### config.mk
export PLATFORM = ihp-sg13g2
export DESIGN_NAME = apb_mem_bridge
export DESIGN_NICKNAME = d
export VERILOG_FILES = /design/src/rtl/apb_mem_bridge_pkg.sv /design/src/rtl/apb_mem_bridge.sv
export SDC_FILE = /design/constraint.sdc
export NUM_CORES = 1
export LEC_CHECK = 0
export ABC_AREA = 1
export BUFFER_PORTS_ARGS = -buffer_cell sg13g2_buf_4
export CORE_ASPECT_RATIO = 0.5
export CORE_MARGIN = 20
export CORE_UTILIZATION = 40
export DETAILED_ROUTE_END_ITERATION = 12
export GPL_TIMING_DRIVEN = 0
export PLACE_DENSITY = 0.63
export SETUP_SLACK_MARGIN = 0.2
export SKIP_CTS_REPAIR_TIMING = 1
export SLEW_MARGIN = 20
export SYNTH_ARGS = -nofsm -noshare
export SYNTH_HDL_FRONTEND = slang
export SYNTH_SLANG_ARGS = --single-unit
### constraint.sdc
create_clock -name clk_i -period 6 [get_ports clk_i]
set_clock_uncertainty 0.2 [all_clocks]
set_input_delay 1.2 -clock clk_i [delete_from_list [all_inputs] [get_ports clk_i]]
set_output_delay 1.2 -clock clk_i [all_outputs]
set_load 0.02 [all_outputs]
### src/rtl/apb_mem_bridge_pkg.sv
// Shared definitions for the APB to byte-wide memory bridge.
// Bus geometry defaults and FSM state encoding.
package apb_mem_bridge_pkg;

  localparam int BYTE           = 8;
  localparam int DEF_BUS_WIDTH  = 64;
  localparam int DEF_ADDR_WIDTH = 32;
  localparam int DEF_NBYTES     = DEF_BUS_WIDTH / BYTE;

  typedef enum logic [1:0] {
    IDLE = 2'd0,
    XFER = 2'd1,
    DONE = 2'd2
  } state_e;

endpackage

### src/rtl/apb_mem_bridge.sv
// APB slave that serialises each bus-wide access into byte cycles
// on an async-read, posedge-write byte memory port.
module apb_mem_bridge
  import apb_mem_bridge_pkg::*;
#(
  parameter int BUS_WIDTH  = DEF_BUS_WIDTH,
  parameter int ADDR_WIDTH = DEF_ADDR_WIDTH,
  localparam int NB        = BUS_WIDTH / BYTE,
  localparam int CW        = $clog2(NB)
) (
  input  logic                  clk_i,
  input  logic                  rst_i,
  input  logic                  psel_i,
  input  logic                  penable_i,
  input  logic                  pwrite_i,
  input  logic [ADDR_WIDTH-1:0] paddr_i,
  input  logic [BUS_WIDTH-1:0]  pwdata_i,
  input  logic [NB-1:0]         pstrb_i,
  output logic [BUS_WIDTH-1:0]  prdata_o,
  output logic                  pready_o,
  output logic                  pslverr_o,
  output logic [ADDR_WIDTH-1:0] mem_addr_o,
  output logic [BYTE-1:0]       mem_wdata_o,
  output logic                  mem_pwrite_o,
  input  logic [BYTE-1:0]       mem_rdata_i
);

  state_e                state_q;
  logic [CW-1:0]         cnt_q;
  logic [ADDR_WIDTH-1:0] base_q;
  logic [BUS_WIDTH-1:0]  wdata_q;
  logic [NB-1:0]         strb_q;
  logic                  dir_q;
  logic [BUS_WIDTH-1:0]  prdata_q;
  logic                  pready_q;
  logic                  pslverr_q;

  logic                  in_xfer;
  logic                  last;

  assign in_xfer = (state_q == XFER);
  assign last    = (cnt_q == CW'(NB - 1));

  always_ff @(posedge clk_i) begin
    if (rst_i) begin
      state_q   <= IDLE;
      cnt_q     <= '0;
      base_q    <= '0;
      wdata_q   <= '0;
      strb_q    <= '0;
      dir_q     <= 1'b0;
      prdata_q  <= '0;
      pready_q  <= 1'b0;
      pslverr_q <= 1'b0;
    end else begin
      pready_q  <= 1'b0;
      pslverr_q <= 1'b0;
      unique case (state_q)
        IDLE: begin
          if (psel_i && penable_i) begin
            base_q  <= paddr_i;
            wdata_q <= pwdata_i;
            strb_q  <= pstrb_i;
            dir_q   <= pwrite_i;
            cnt_q   <= '0;
            // misaligned: skip memory, answer with error
            if (paddr_i[CW-1:0] != '0) begin
              state_q   <= DONE;
              pready_q  <= 1'b1;
              pslverr_q <= 1'b1;
            end else begin
              state_q <= XFER;
            end
          end
        end
        XFER: begin
          if (!dir_q)
            prdata_q[cnt_q*BYTE +: BYTE] <= mem_rdata_i;
          if (last) begin
            state_q  <= DONE;
            cnt_q    <= '0;
            pready_q <= 1'b1;
          end else begin
            cnt_q <= cnt_q + 1'b1;
          end
        end
        DONE: state_q <= IDLE;
        default: state_q <= IDLE;
      endcase
    end
  end

  assign mem_addr_o   = in_xfer ? base_q + ADDR_WIDTH'(cnt_q) : '0;
  assign mem_wdata_o  = wdata_q[cnt_q*BYTE +: BYTE];
  assign mem_pwrite_o = !rst_i && in_xfer && dir_q && strb_q[cnt_q];

  assign prdata_o  = prdata_q;
  assign pready_o  = pready_q;
  assign pslverr_o = pslverr_q;

endmodule

Yosys cells after proc, flatten, opt, wreduce, memory -nomap -nowiden
Cells that the tools add are included.
{ "word_totals": {"mem_count": 0, "output_inout_bits": 107, "latch_bits": 0, "in_bits": 117, "word_cells": 50, "register_bits": 176, "ramBits": 0, "romBits": 0} }
{ "op_classes": {"n_bitwise": 2, "mux": 15, "n_eq_ne": 4, "n_reduce_logical": 13, "div_mod_pow": 0, "mul": 0, "add_sub_neg": 3, "n_shift": 3, "n_lt_le_gt_ge": 1} }
{ "op_table": {"columns": ["op", "n"], "rows": [
  ["$bwmux W64", 1],
  ["$shift A8 B34 Y64 const A", 1],
  ["$shiftx A64 B7 Y8", 1],
  ["$shiftx A8 B34 Y64", 1],
  ["$neg A6 Y34", 1],
  ["$add A32 B3 Y32", 1],
  ["$mux W32", 1],
  ["$reduce_and A2 Y1", 4],
  ["$mux W2", 3],
  ["$mux W3", 2],
  ["$pmux W3 S2", 1],
  ["$logic_and A1 B1 Y1", 4],
  ["$lt A3 B4 Y1 const B", 1],
  ["$mux W1", 4],
  ["$pmux W2 S2", 1],
  ["$add A3 B1 Y3 const B", 1],
  ["$bmux W1 S3", 1],
  ["$eq A3 B3 Y1 const B", 1],
  ["$reduce_bool A3 Y1", 1],
  ["$eq A2 B1 Y1 const B", 1],
  ["$logic_not A2 Y1", 1],
  ["$ne A2 B1 Y1 const B", 1],
  ["$ne A2 B2 Y1 const B", 1],
  ["$not A1 Y1", 2],
  ["other kinds (4)", 4]
]} }

Depth between registers and ports, before layout
Gate-level depths: netlist of the first run.
{ "depth": {"word_depth": 4, "mapped_depth": 16, "mapped_depth_nobuf": 15} }

Worst setup path before layout of the first run
OpenSTA, ideal clock, no wires.
{ "synth_path": {"kind": "register -> output", "start": "reg cnt_q[0]", "end": "out mem_addr_o[28]", "path_stages_with_launch": 16, "path_slack_ps": 2445, "arrival_ps": 2155, "n_path_buf": 1, "required_ps": 4600, "cell_sequence": "dfrbpq_1 -> buf_16 -> nand2_2 -> o21ai_1 -> nand2_2 -> nand2_2 -> nand4_1 -> nor3_2 -> nand4_1 -> nor3_2 -> nand4_1 -> nor3_2 -> nand3_1 -> nor3_1 -> nor2_1 -> nor3_1"} }
{ "synth_between": {"elab_chain_len": 2} }
{ "synth_rtl": {"columns": ["item", "line", "rtl"], "rows": [
  ["from (decl)", "apb_mem_bridge.sv:29", "logic [CW-1:0] cnt_q;"],
  ["from (signal assigned)", "apb_mem_bridge.sv:84", "cnt_q <= cnt_q + 1'b1;"],
  ["$add A32 B3 Y32", "apb_mem_bridge.sv:93", "assign mem_addr_o = in_xfer ? base_q + ADDR_WIDTH'(cnt_q) : '0;"],
  ["$mux W32", "apb_mem_bridge.sv:93", null],
  ["to (decl)", "apb_mem_bridge.sv:22", "output logic [ADDR_WIDTH-1:0] mem_addr_o,"]
]} }
Every way passes these cells.

Worst setup path in the final report of the first run
{ "layout_path": {"start": "reg cnt_q[0]", "end": "out mem_addr_o[31]"} }
The elaborated chain is that of the path after synthesis.

==> results of run 1 <==
[routing by layer]
metal / up-vias / wire [um] / track usage
Metal1: 4261 / - / -
Metal2: 3569 / 23670 / 0.2550
Metal3: 194 / 15930 / 0.1377
Metal4: 0 / 1212 / 0.002162
Metal5: - / 0 / 0
[registers in the layout (all words and copies together), names as in the netlist]
name       cells
wdata_q       64
state_q        2
pslverr_o      1
pready_o       1
strb_q         8
dir_q          1
prdata_o      64
cnt_q          3
base_q        32
[per-stage QoR]
step / utilization / hold WS (ns)
finish: 0.5948 / 0.08837
global route: 0.5948 / 0.1008
CTS: 0.5948 / 0.09181
detailed placement: 0.5512 / 0.08322
global placement: 0.5386 / 0.07920
floorplan: - / 0.06935
[cell type report]
class | instances | area, sq um | area share
Clock buffer | 49 | 1504 | 0.06937
Inverter | 189 | 1029 | 0.04745
Timing Repair Buffer | 278 | 3578 | 0.1650
Buffer | 80 | 627.8 | 0.02895
Sequential cell | 176 | 8622 | 0.3977
Clock inverter | 16 | 87.09 | 0.004017
Multi-Input combinational cell | 543 | 4957 | 0.2286
Tie cell | 176 | 1277 | 0.05891
[cells by family after synthesis]
kind of cell    count (synthesis)
other cells                     1
flops                         176
simple gates                  143
compound gates                400
buf+inv                       269
[power breakdown]
group | switching, W | total (W) | internal, W
clock | 0.000400 | 0.00120 | 0.000799
sequential | 0.0000203 | 0.00167 | 0.00165
combinational | 0.000101 | 0.000175 | 0.0000740
[layout by cell type, fill, tap and decap left out, types with 20 or more instances in the layout]
| cell | n |
|---|---|
| buf_4 | 216 |
| tiehi | 176 |
| o21ai_1 | 175 |
| inv_1 | 205 |
| buf_8 | 33 |
| dfrbpq_1 | 176 |
| nor2_1 | 60 |
| a21oi_1 | 191 |
| nand2_1 | 20 |
| nor3_1 | 30 |
| buf_1 | 140 |
[worst paths after layout]
| check | end | start | cells after the start | slack [ns] |
|---|---|---|---|---|
| worst min register to register | prdata_o[20] | prdata_o[20] | 2 | 0.09 |
| worst min-delay path | prdata_o[20] | prdata_o[20] | 2 | 0.09 |
| worst max-delay path | mem_addr_o[31] | cnt_q[0] | 17 | 1.37 |
| worst max register to register | prdata_o[39] | state_q[0] | 12 | 3.98 |
[worst min-delay path: cells and delay by family (launching register included)]
family                 cells  cell delay, ns
flip-flops                 1            0.18
AO/OA/AOI/OAI              1            0.05
buffers and inverters      1            0.03
==> flow_results.org, run 1 <==
** Logic synthesis
- Of the post-synthesis cell area, the dominant cell type holds 0.5657.
- The cell area that synthesis handed to floorplanning was 15,240 sq um.
- After synthesis, the most frequently instantiated cells are a21oi_1, inv_1, dfrbpq_1.
- Post-synthesis instance total :: 989
- Total of flip-flops plus latches after synthesis :: 176
- Number of distinct library cells after synthesis :: 23
- Sorting the synthesized cells by area gives the leading types as dfrbpq_1, a21oi_1, o21ai_1.
- Yosys top cell by area :: dfrbpq_1
- Dominant register cell in the synthesized netlist :: dfrbpq_1
- Syn avg cell area :: 15.41 sq um
- After synthesis, the share of cell area in mux cells is 0.
- In the post-synthesis netlist, the cell with the most instances is a21oi_1.
- Combinational family with the most area after synthesis :: compound AO/OA/AOI/OAI gates
- Synthesis Warnings :: 1
- Area fraction in and, or, nand and nor cells after synthesis :: 0.07880
- For this run, the register share of the synthesized area comes to 0.5657.
- Share of the synthesized area in compound gates (AO/OA/AOI/OAI) :: 0.2464
- Of the total synthesized cell area, the portion taken by XOR and XNOR cells is 0.

** Drt
- In the routed design, unresolved DRC markers number 0.
- After detailed routing, the number of vias per cell comes to 5.324.
- DRC marker count from the first detailed-route iteration :: 350
- Wires add up to 40,820 um.
- The routed layout has 8,024 vias.
- After detailed routing, the average wire length per cell comes to 27.08 um.
- Count of TritonRoute iterations in the first routing pass :: 4
- The count of nets left with antenna violations once routing finished came out at 0.

** Clock tree
- In this run the clock root is driven by a buf_8.
- Clock sink count :: 176
- CTS tree :: done
- Clock latency on the worst-skew pair, taken at its later pin, is 0.37 ns.
- Worst-case clock buffer depth :: 3
- Inserted Clock Buffers :: 49
- After clock tree synthesis, the clock-pin slew on the worst setup and hold paths is 0.03 ns.
- Total number of H-tree levels :: 5

** Outcome
- Failing checks :: fanout limit
- The flow ran to the end, but the final reports show violations.

** Die
- The die covers 56,270 sq um.
- Effective utilization at floorplan :: 0.4182
- For this floorplan the total number of well-tap instances is 0.
- I/O pin total :: 224
- The floorplan has 35 rows.
- Vertical die dimension :: 178.0 um
- Die width :: 316.1 um
- Placeable core region :: 36,450 sq um

** Setup path
- The critical path is of the flop to primary output type.
- STA classifies the critical path endpoint as a primary output.
- At the worst endpoint, the arrival time is 3.23 ns.
- Cell repeated most along the worst path :: nand2_2
- Peak fanout along the critical path :: 8
- For this design, the slowest cell found on the critical path is nand4_1.
- The largest single stage delay on the critical path is 0.29 ns.
- Worst Path Required :: 4.60 ns
- CP delay by family, top :: simple AND/OR/NAND/NOR gates
- The critical path goes through buf_16, nand2_2, o21ai_1, nand2_2, nand2_2, nand4_1, nor3_2, nand4_1, nor3_2, nand4_1, nor3_2, nand3_1, nor3_2, nand2_2, nand2_2, nor2b_2, buf_4.
- Worst Path Buf+Inv :: 2
- STA classifies the critical path startpoint as a flop.

** Timing
- Min Tclk post-route :: 4.628 ns
- Setup slack on the critical path of the routed design comes to 1.372 ns.
- Setup repair after global routing left no endpoint under its margin.
- Derived from the worst setup path, the maximum achievable clock frequency is 216.1 MHz.
- The number of slew-limit violations in the final report came to 0.
- At the pin with the least slew margin, the transition time is 0.3457 ns.
- The max-fanout violation count came to 1.
- After routing, the total negative slack on setup checks comes to 0 ns.
- In this run the tightest slew margin relative to its limit is 0.8621.
- Setup violations remaining at the end of the flow were counted as 0.
- Share of the clock period used by the worst path :: 0.7714
- Fin. Hold Viols :: 0

** Placed design
- Worst slack at placement :: 1.809 ns
- HPWL after DPL :: 33,230 um
- Final GP Congestion :: 0.5054
- Once placement completed, the tool counted placed cells totaling 1,442.
- In this run the tool buffered the top-level ports with 215 buffer cells.
- After detailed placement, the total cell area comes to 20,090 sq um.

** Global routing
- The via count of the first global-routing pass came to 8,362.
- Initial antenna violation count :: 0
- The total overflow left after global routing is 0.
- Combined global-route utilization of all metal layers :: 0.09540
- First-pass GRT wire length :: 61,040 um
- Maximum number of pins on one net before global-route repair :: 17

** Cells and area
- Of the cells placed in the final design, the portion with a size suffix greater than 1 is 0.1845.
- Fill cell instance count of the final layout :: 2,000
- Area growth from synthesis to final layout :: 42.25%
- Number of nets in the layout :: 1,610
- Number of non-filler instances in the completed layout :: 1,507
- The finished cells cover 21,680 sq um.
- Total inserted antenna cells :: 0

** Pwr
- For this design the static power due to leakage is 1057 nW.
- Total Power Consumption :: 0.003045 W
- Dividing total power by cell area gives a power density of 140.4 nW/um^2.
- Maximum ir drop on the vdd rail :: 1.469 mV

** Hold path
- The min-delay analysis places its worst path in the category flop to flop.

** Job
- Across the run, the number of max-cap violations was 0.
Power figures use the tool's default switching activity.
==> run 2, diff against run 1 <==
--- a/config.mk
+++ b/config.mk
@@ -12,7 +12,7 @@
 export CORE_UTILIZATION = 40
 export DETAILED_ROUTE_END_ITERATION = 12
 export GPL_TIMING_DRIVEN = 0
-export PLACE_DENSITY = 0.63
+export PLACE_DENSITY = 0.66
 export SETUP_SLACK_MARGIN = 0.2
 export SKIP_CTS_REPAIR_TIMING = 1
 export SLEW_MARGIN = 20
==> constraint.sdc (replaced) <==
create_clock -name clk_i -period 3.75 [get_ports clk_i]
set_clock_uncertainty 0.2 [all_clocks]
set_input_delay 0.75 -clock clk_i [delete_from_list [all_inputs] [get_ports clk_i]]
set_output_delay 0.75 -clock clk_i [all_outputs]
set_load 0.02 [all_outputs]
==> run 2 against run 1 <==
The flow finishes with violations (fanout limit, setup timing). Die area unchanged. Count of clock-buffer cells in the layout unchanged. Core utilization increased by 0.84 points. Register-to-register slack got worse by 2.3 ns. Critical endpoint is now mem_addr_o[30]. Sequential power increased by 60%. Clock power increased by 58%. Non-clock buffer count increased by 25. Via count increased by 2.8%.
==> flow_results.org, run 2 (synthesis results as in run 1) <==
** Placed design
- HPWL after DPL :: 33,130 um
- Timing analysis after detailed placement gives a worst setup slack of 0.02949 ns.
- Count of input and output buffers :: 215
- Once placement finished, the instance area stood at 20,090 sq um.
- Final GP Congestion :: 0.5006

** Pwr
- Maximum ir drop on the vdd rail :: 3.645 mV
- Static leakage :: 1050 nW
- Power per Cell Area :: 220.9 nW/um^2

** Hold path
- Worst Hold Class :: flop to flop

** Drt
- After detailed routing, the number of remaining DRC violations is 0.
- Dividing the detail-routed via count by the number of cells gives 5.384.
- The count of nets left with antenna violations once routing finished came out at 0.
- Uppermost layer routed :: Metal5
- Metal3 routed wirelength :: 16,020 um
- The first detailed-routing pass took 5 iterations.
- Detail-routed net length per standard cell :: 26.80 um
- In this run, the number of DRC markers left after iteration 0 of detailed routing was 415.
- WL Metal2 :: 23,290 um
- For this block, the routed nets add up to 41,060 um of wire.
- The routed layout has 8,248 vias.
- Summed over all nets, wire length on Metal4 after detailed routing comes to 1666 um.

** Cells and area
- Most frequent standard cell in the layout excluding fill and tap cells :: buf_4
- From synthesis to final layout, the design area changed by 44.26%.
- Area occupied by multi-input gates :: 5022 sq um
- Fill cell instance count of the final layout :: 1,958
- Commonest cells after routing, fill and taps aside :: buf_4, inv_1, a21oi_1
- Summing all non-filler instances in the final layout gives an area of 21,990 sq um.
- Total inserted antenna cells :: 0
- The final layout contains 1,635 nets.
- Fraction of final layout cells with drive strength greater than 1 :: 0.1939
- Register area :: 8624 sq um

** Clock tree
- Total number of H-tree levels :: 5
- The clock reaches the later pin of the worst-skew pair after 0.37 ns.
- Register clock-pin slew on the reported worst setup and hold paths :: 0.03 ns
- TritonCTS built the clock tree.
- Clock root cell :: buf_8
- Inserted Clock Buffers :: 49
- Worst-case clock buffer depth :: 3
- Clock sink count :: 176

** Die
- Vertical die dimension :: 178.0 um
- The die is 316.1 um wide.
- Total number of tap cells :: 0
- The die covers 56,270 sq um.
- The total area inside the core boundary comes to 36,450 sq um.
- The initialized floorplan defines 35 standard-cell rows.
- During I/O placement, the number of pins put on the boundary was 224.
- Effective utilization at floorplan :: 0.4182

** Setup path
- For this design, the slowest cell found on the critical path is dfrbpq_2.
- Data arrival, critical path :: 2.90 ns
- The critical path contains buffers and inverters numbering 6 combined.
- Type of the worst setup path :: flop to primary output
- Walking the worst path, the cells encountered are buf_16, nand2_2, o21ai_1, nand2_2, nand2_2, nand4_1, nor3_2, nand4_1, buf_2, nor3_2, nand4_1, buf_4, nor3_2, nand3_1, buf_4, nor3_2, nand2_2, buf_1, nor2b_1, buf_4.
- Sort of element at the end of the critical path :: primary output
- Data on the critical path is required at its endpoint by 2.80 ns.
- CP delay by family, top :: simple AND/OR/NAND/NOR gates
- Biggest cell delay along the critical path :: 0.20 ns
- STA classifies the critical path startpoint as a flop.
- In this run the worst path has a maximum fanout of 5.

** Timing
- The worst pin sits at a relative slew slack of 0.8631.
- Fin. Hold Viols :: 0
- Unrepaired setup endpoints after global routing :: true
- Actual slew at the worst max-slew pin :: 0.3432 ns
- Static timing analysis puts the maximum clock frequency at 259.7 MHz.
- Worst hold margin :: 0.08503 ns
- The max-fanout violation count came to 1.
- Final Max Slew Viols :: 0
- Share of the clock period used by the worst path :: 1.027
- After layout, the minimum clock period comes to 3.851 ns.
- Across all setup checks in the final design, the least slack found is -0.1006 ns.
- Setup-failing EPs final :: 6

** Global routing
- Across every metal layer, demand over resource in global routing totals 0.09453.
- Entering global routing, the biggest net connects 17 pins.
- After global routing the overflow that remains totals 0.
- Initial antenna violation count :: 0
- The first global-routing pass estimated 60,960 um of wire.
- Vias in the first global route :: 8,465

** Outcome
- The flow ran to the end, but the final reports show violations.
- The checks that failed: fanout limit, setup timing.

** Job
- The tool flagged a number of max-cap violations equal to 0.
==> run 2: tightest hold or removal path: stages (launching register included) <==
cell and delay, ns:
dfrbpq_1 0.17, inv_1 0.03, a21oi_1 0.05
==> run 2: per-layer routing <==
layer | vias up | GRT usage
Metal1 | 4324 | -
Metal2 | 3694 | 0.2509
Metal5 | - | 0
Metal4 | 8 | 0.003552
Metal3 | 222 | 0.1368
==> run 2: cell type report <==
cell class / count / area share
multi-input cells: 543 / 0.2284
plain buffers: 80 / 0.02896
repair buffers: 303 / 0.1731
clock inverters: 16 / 0.003961
tie cells: 176 / 0.05809
flip-flops and latches: 176 / 0.3922
clock buffers: 49 / 0.06841
inverters: 189 / 0.04687
==> run 2: worst paths after layout <==
path	from	end	slack [ns]	cells past startpoint
worst max-delay path	cnt_q[0]	mem_addr_o[30]	-0.10	20
worst min-delay path	prdata_o[47]	prdata_o[47]	0.09	2
worst max register to register	state_q[0]	prdata_o[38]	1.73	12
worst min register to register	prdata_o[47]	prdata_o[47]	0.09	2
==> run 2: power by group <==
group	switching [W]	internal, W	total, W
clock	0.000625	0.00128	0.00190
combinational	0.000163	0.000119	0.000282
sequential	0.0000320	0.00264	0.00267
==> run 2: stage by stage <==
step | utilization | TNS, ns | total power (W) | std cells
5_1_grt | 0.6032 | -2.500 | 0.004986 | 1532
3_3_place_gp | 0.5386 | 0 | 0.002947 | 1379
4_1_cts | 0.5948 | -2.228 | 0.004862 | 1507
2_1_floorplan | - | 0 | 0.002819 | 1164
3_5_place_dp | 0.5512 | 0 | 0.002968 | 1442
6_report | 0.6032 | -0.3952 | 0.004856 | 1532
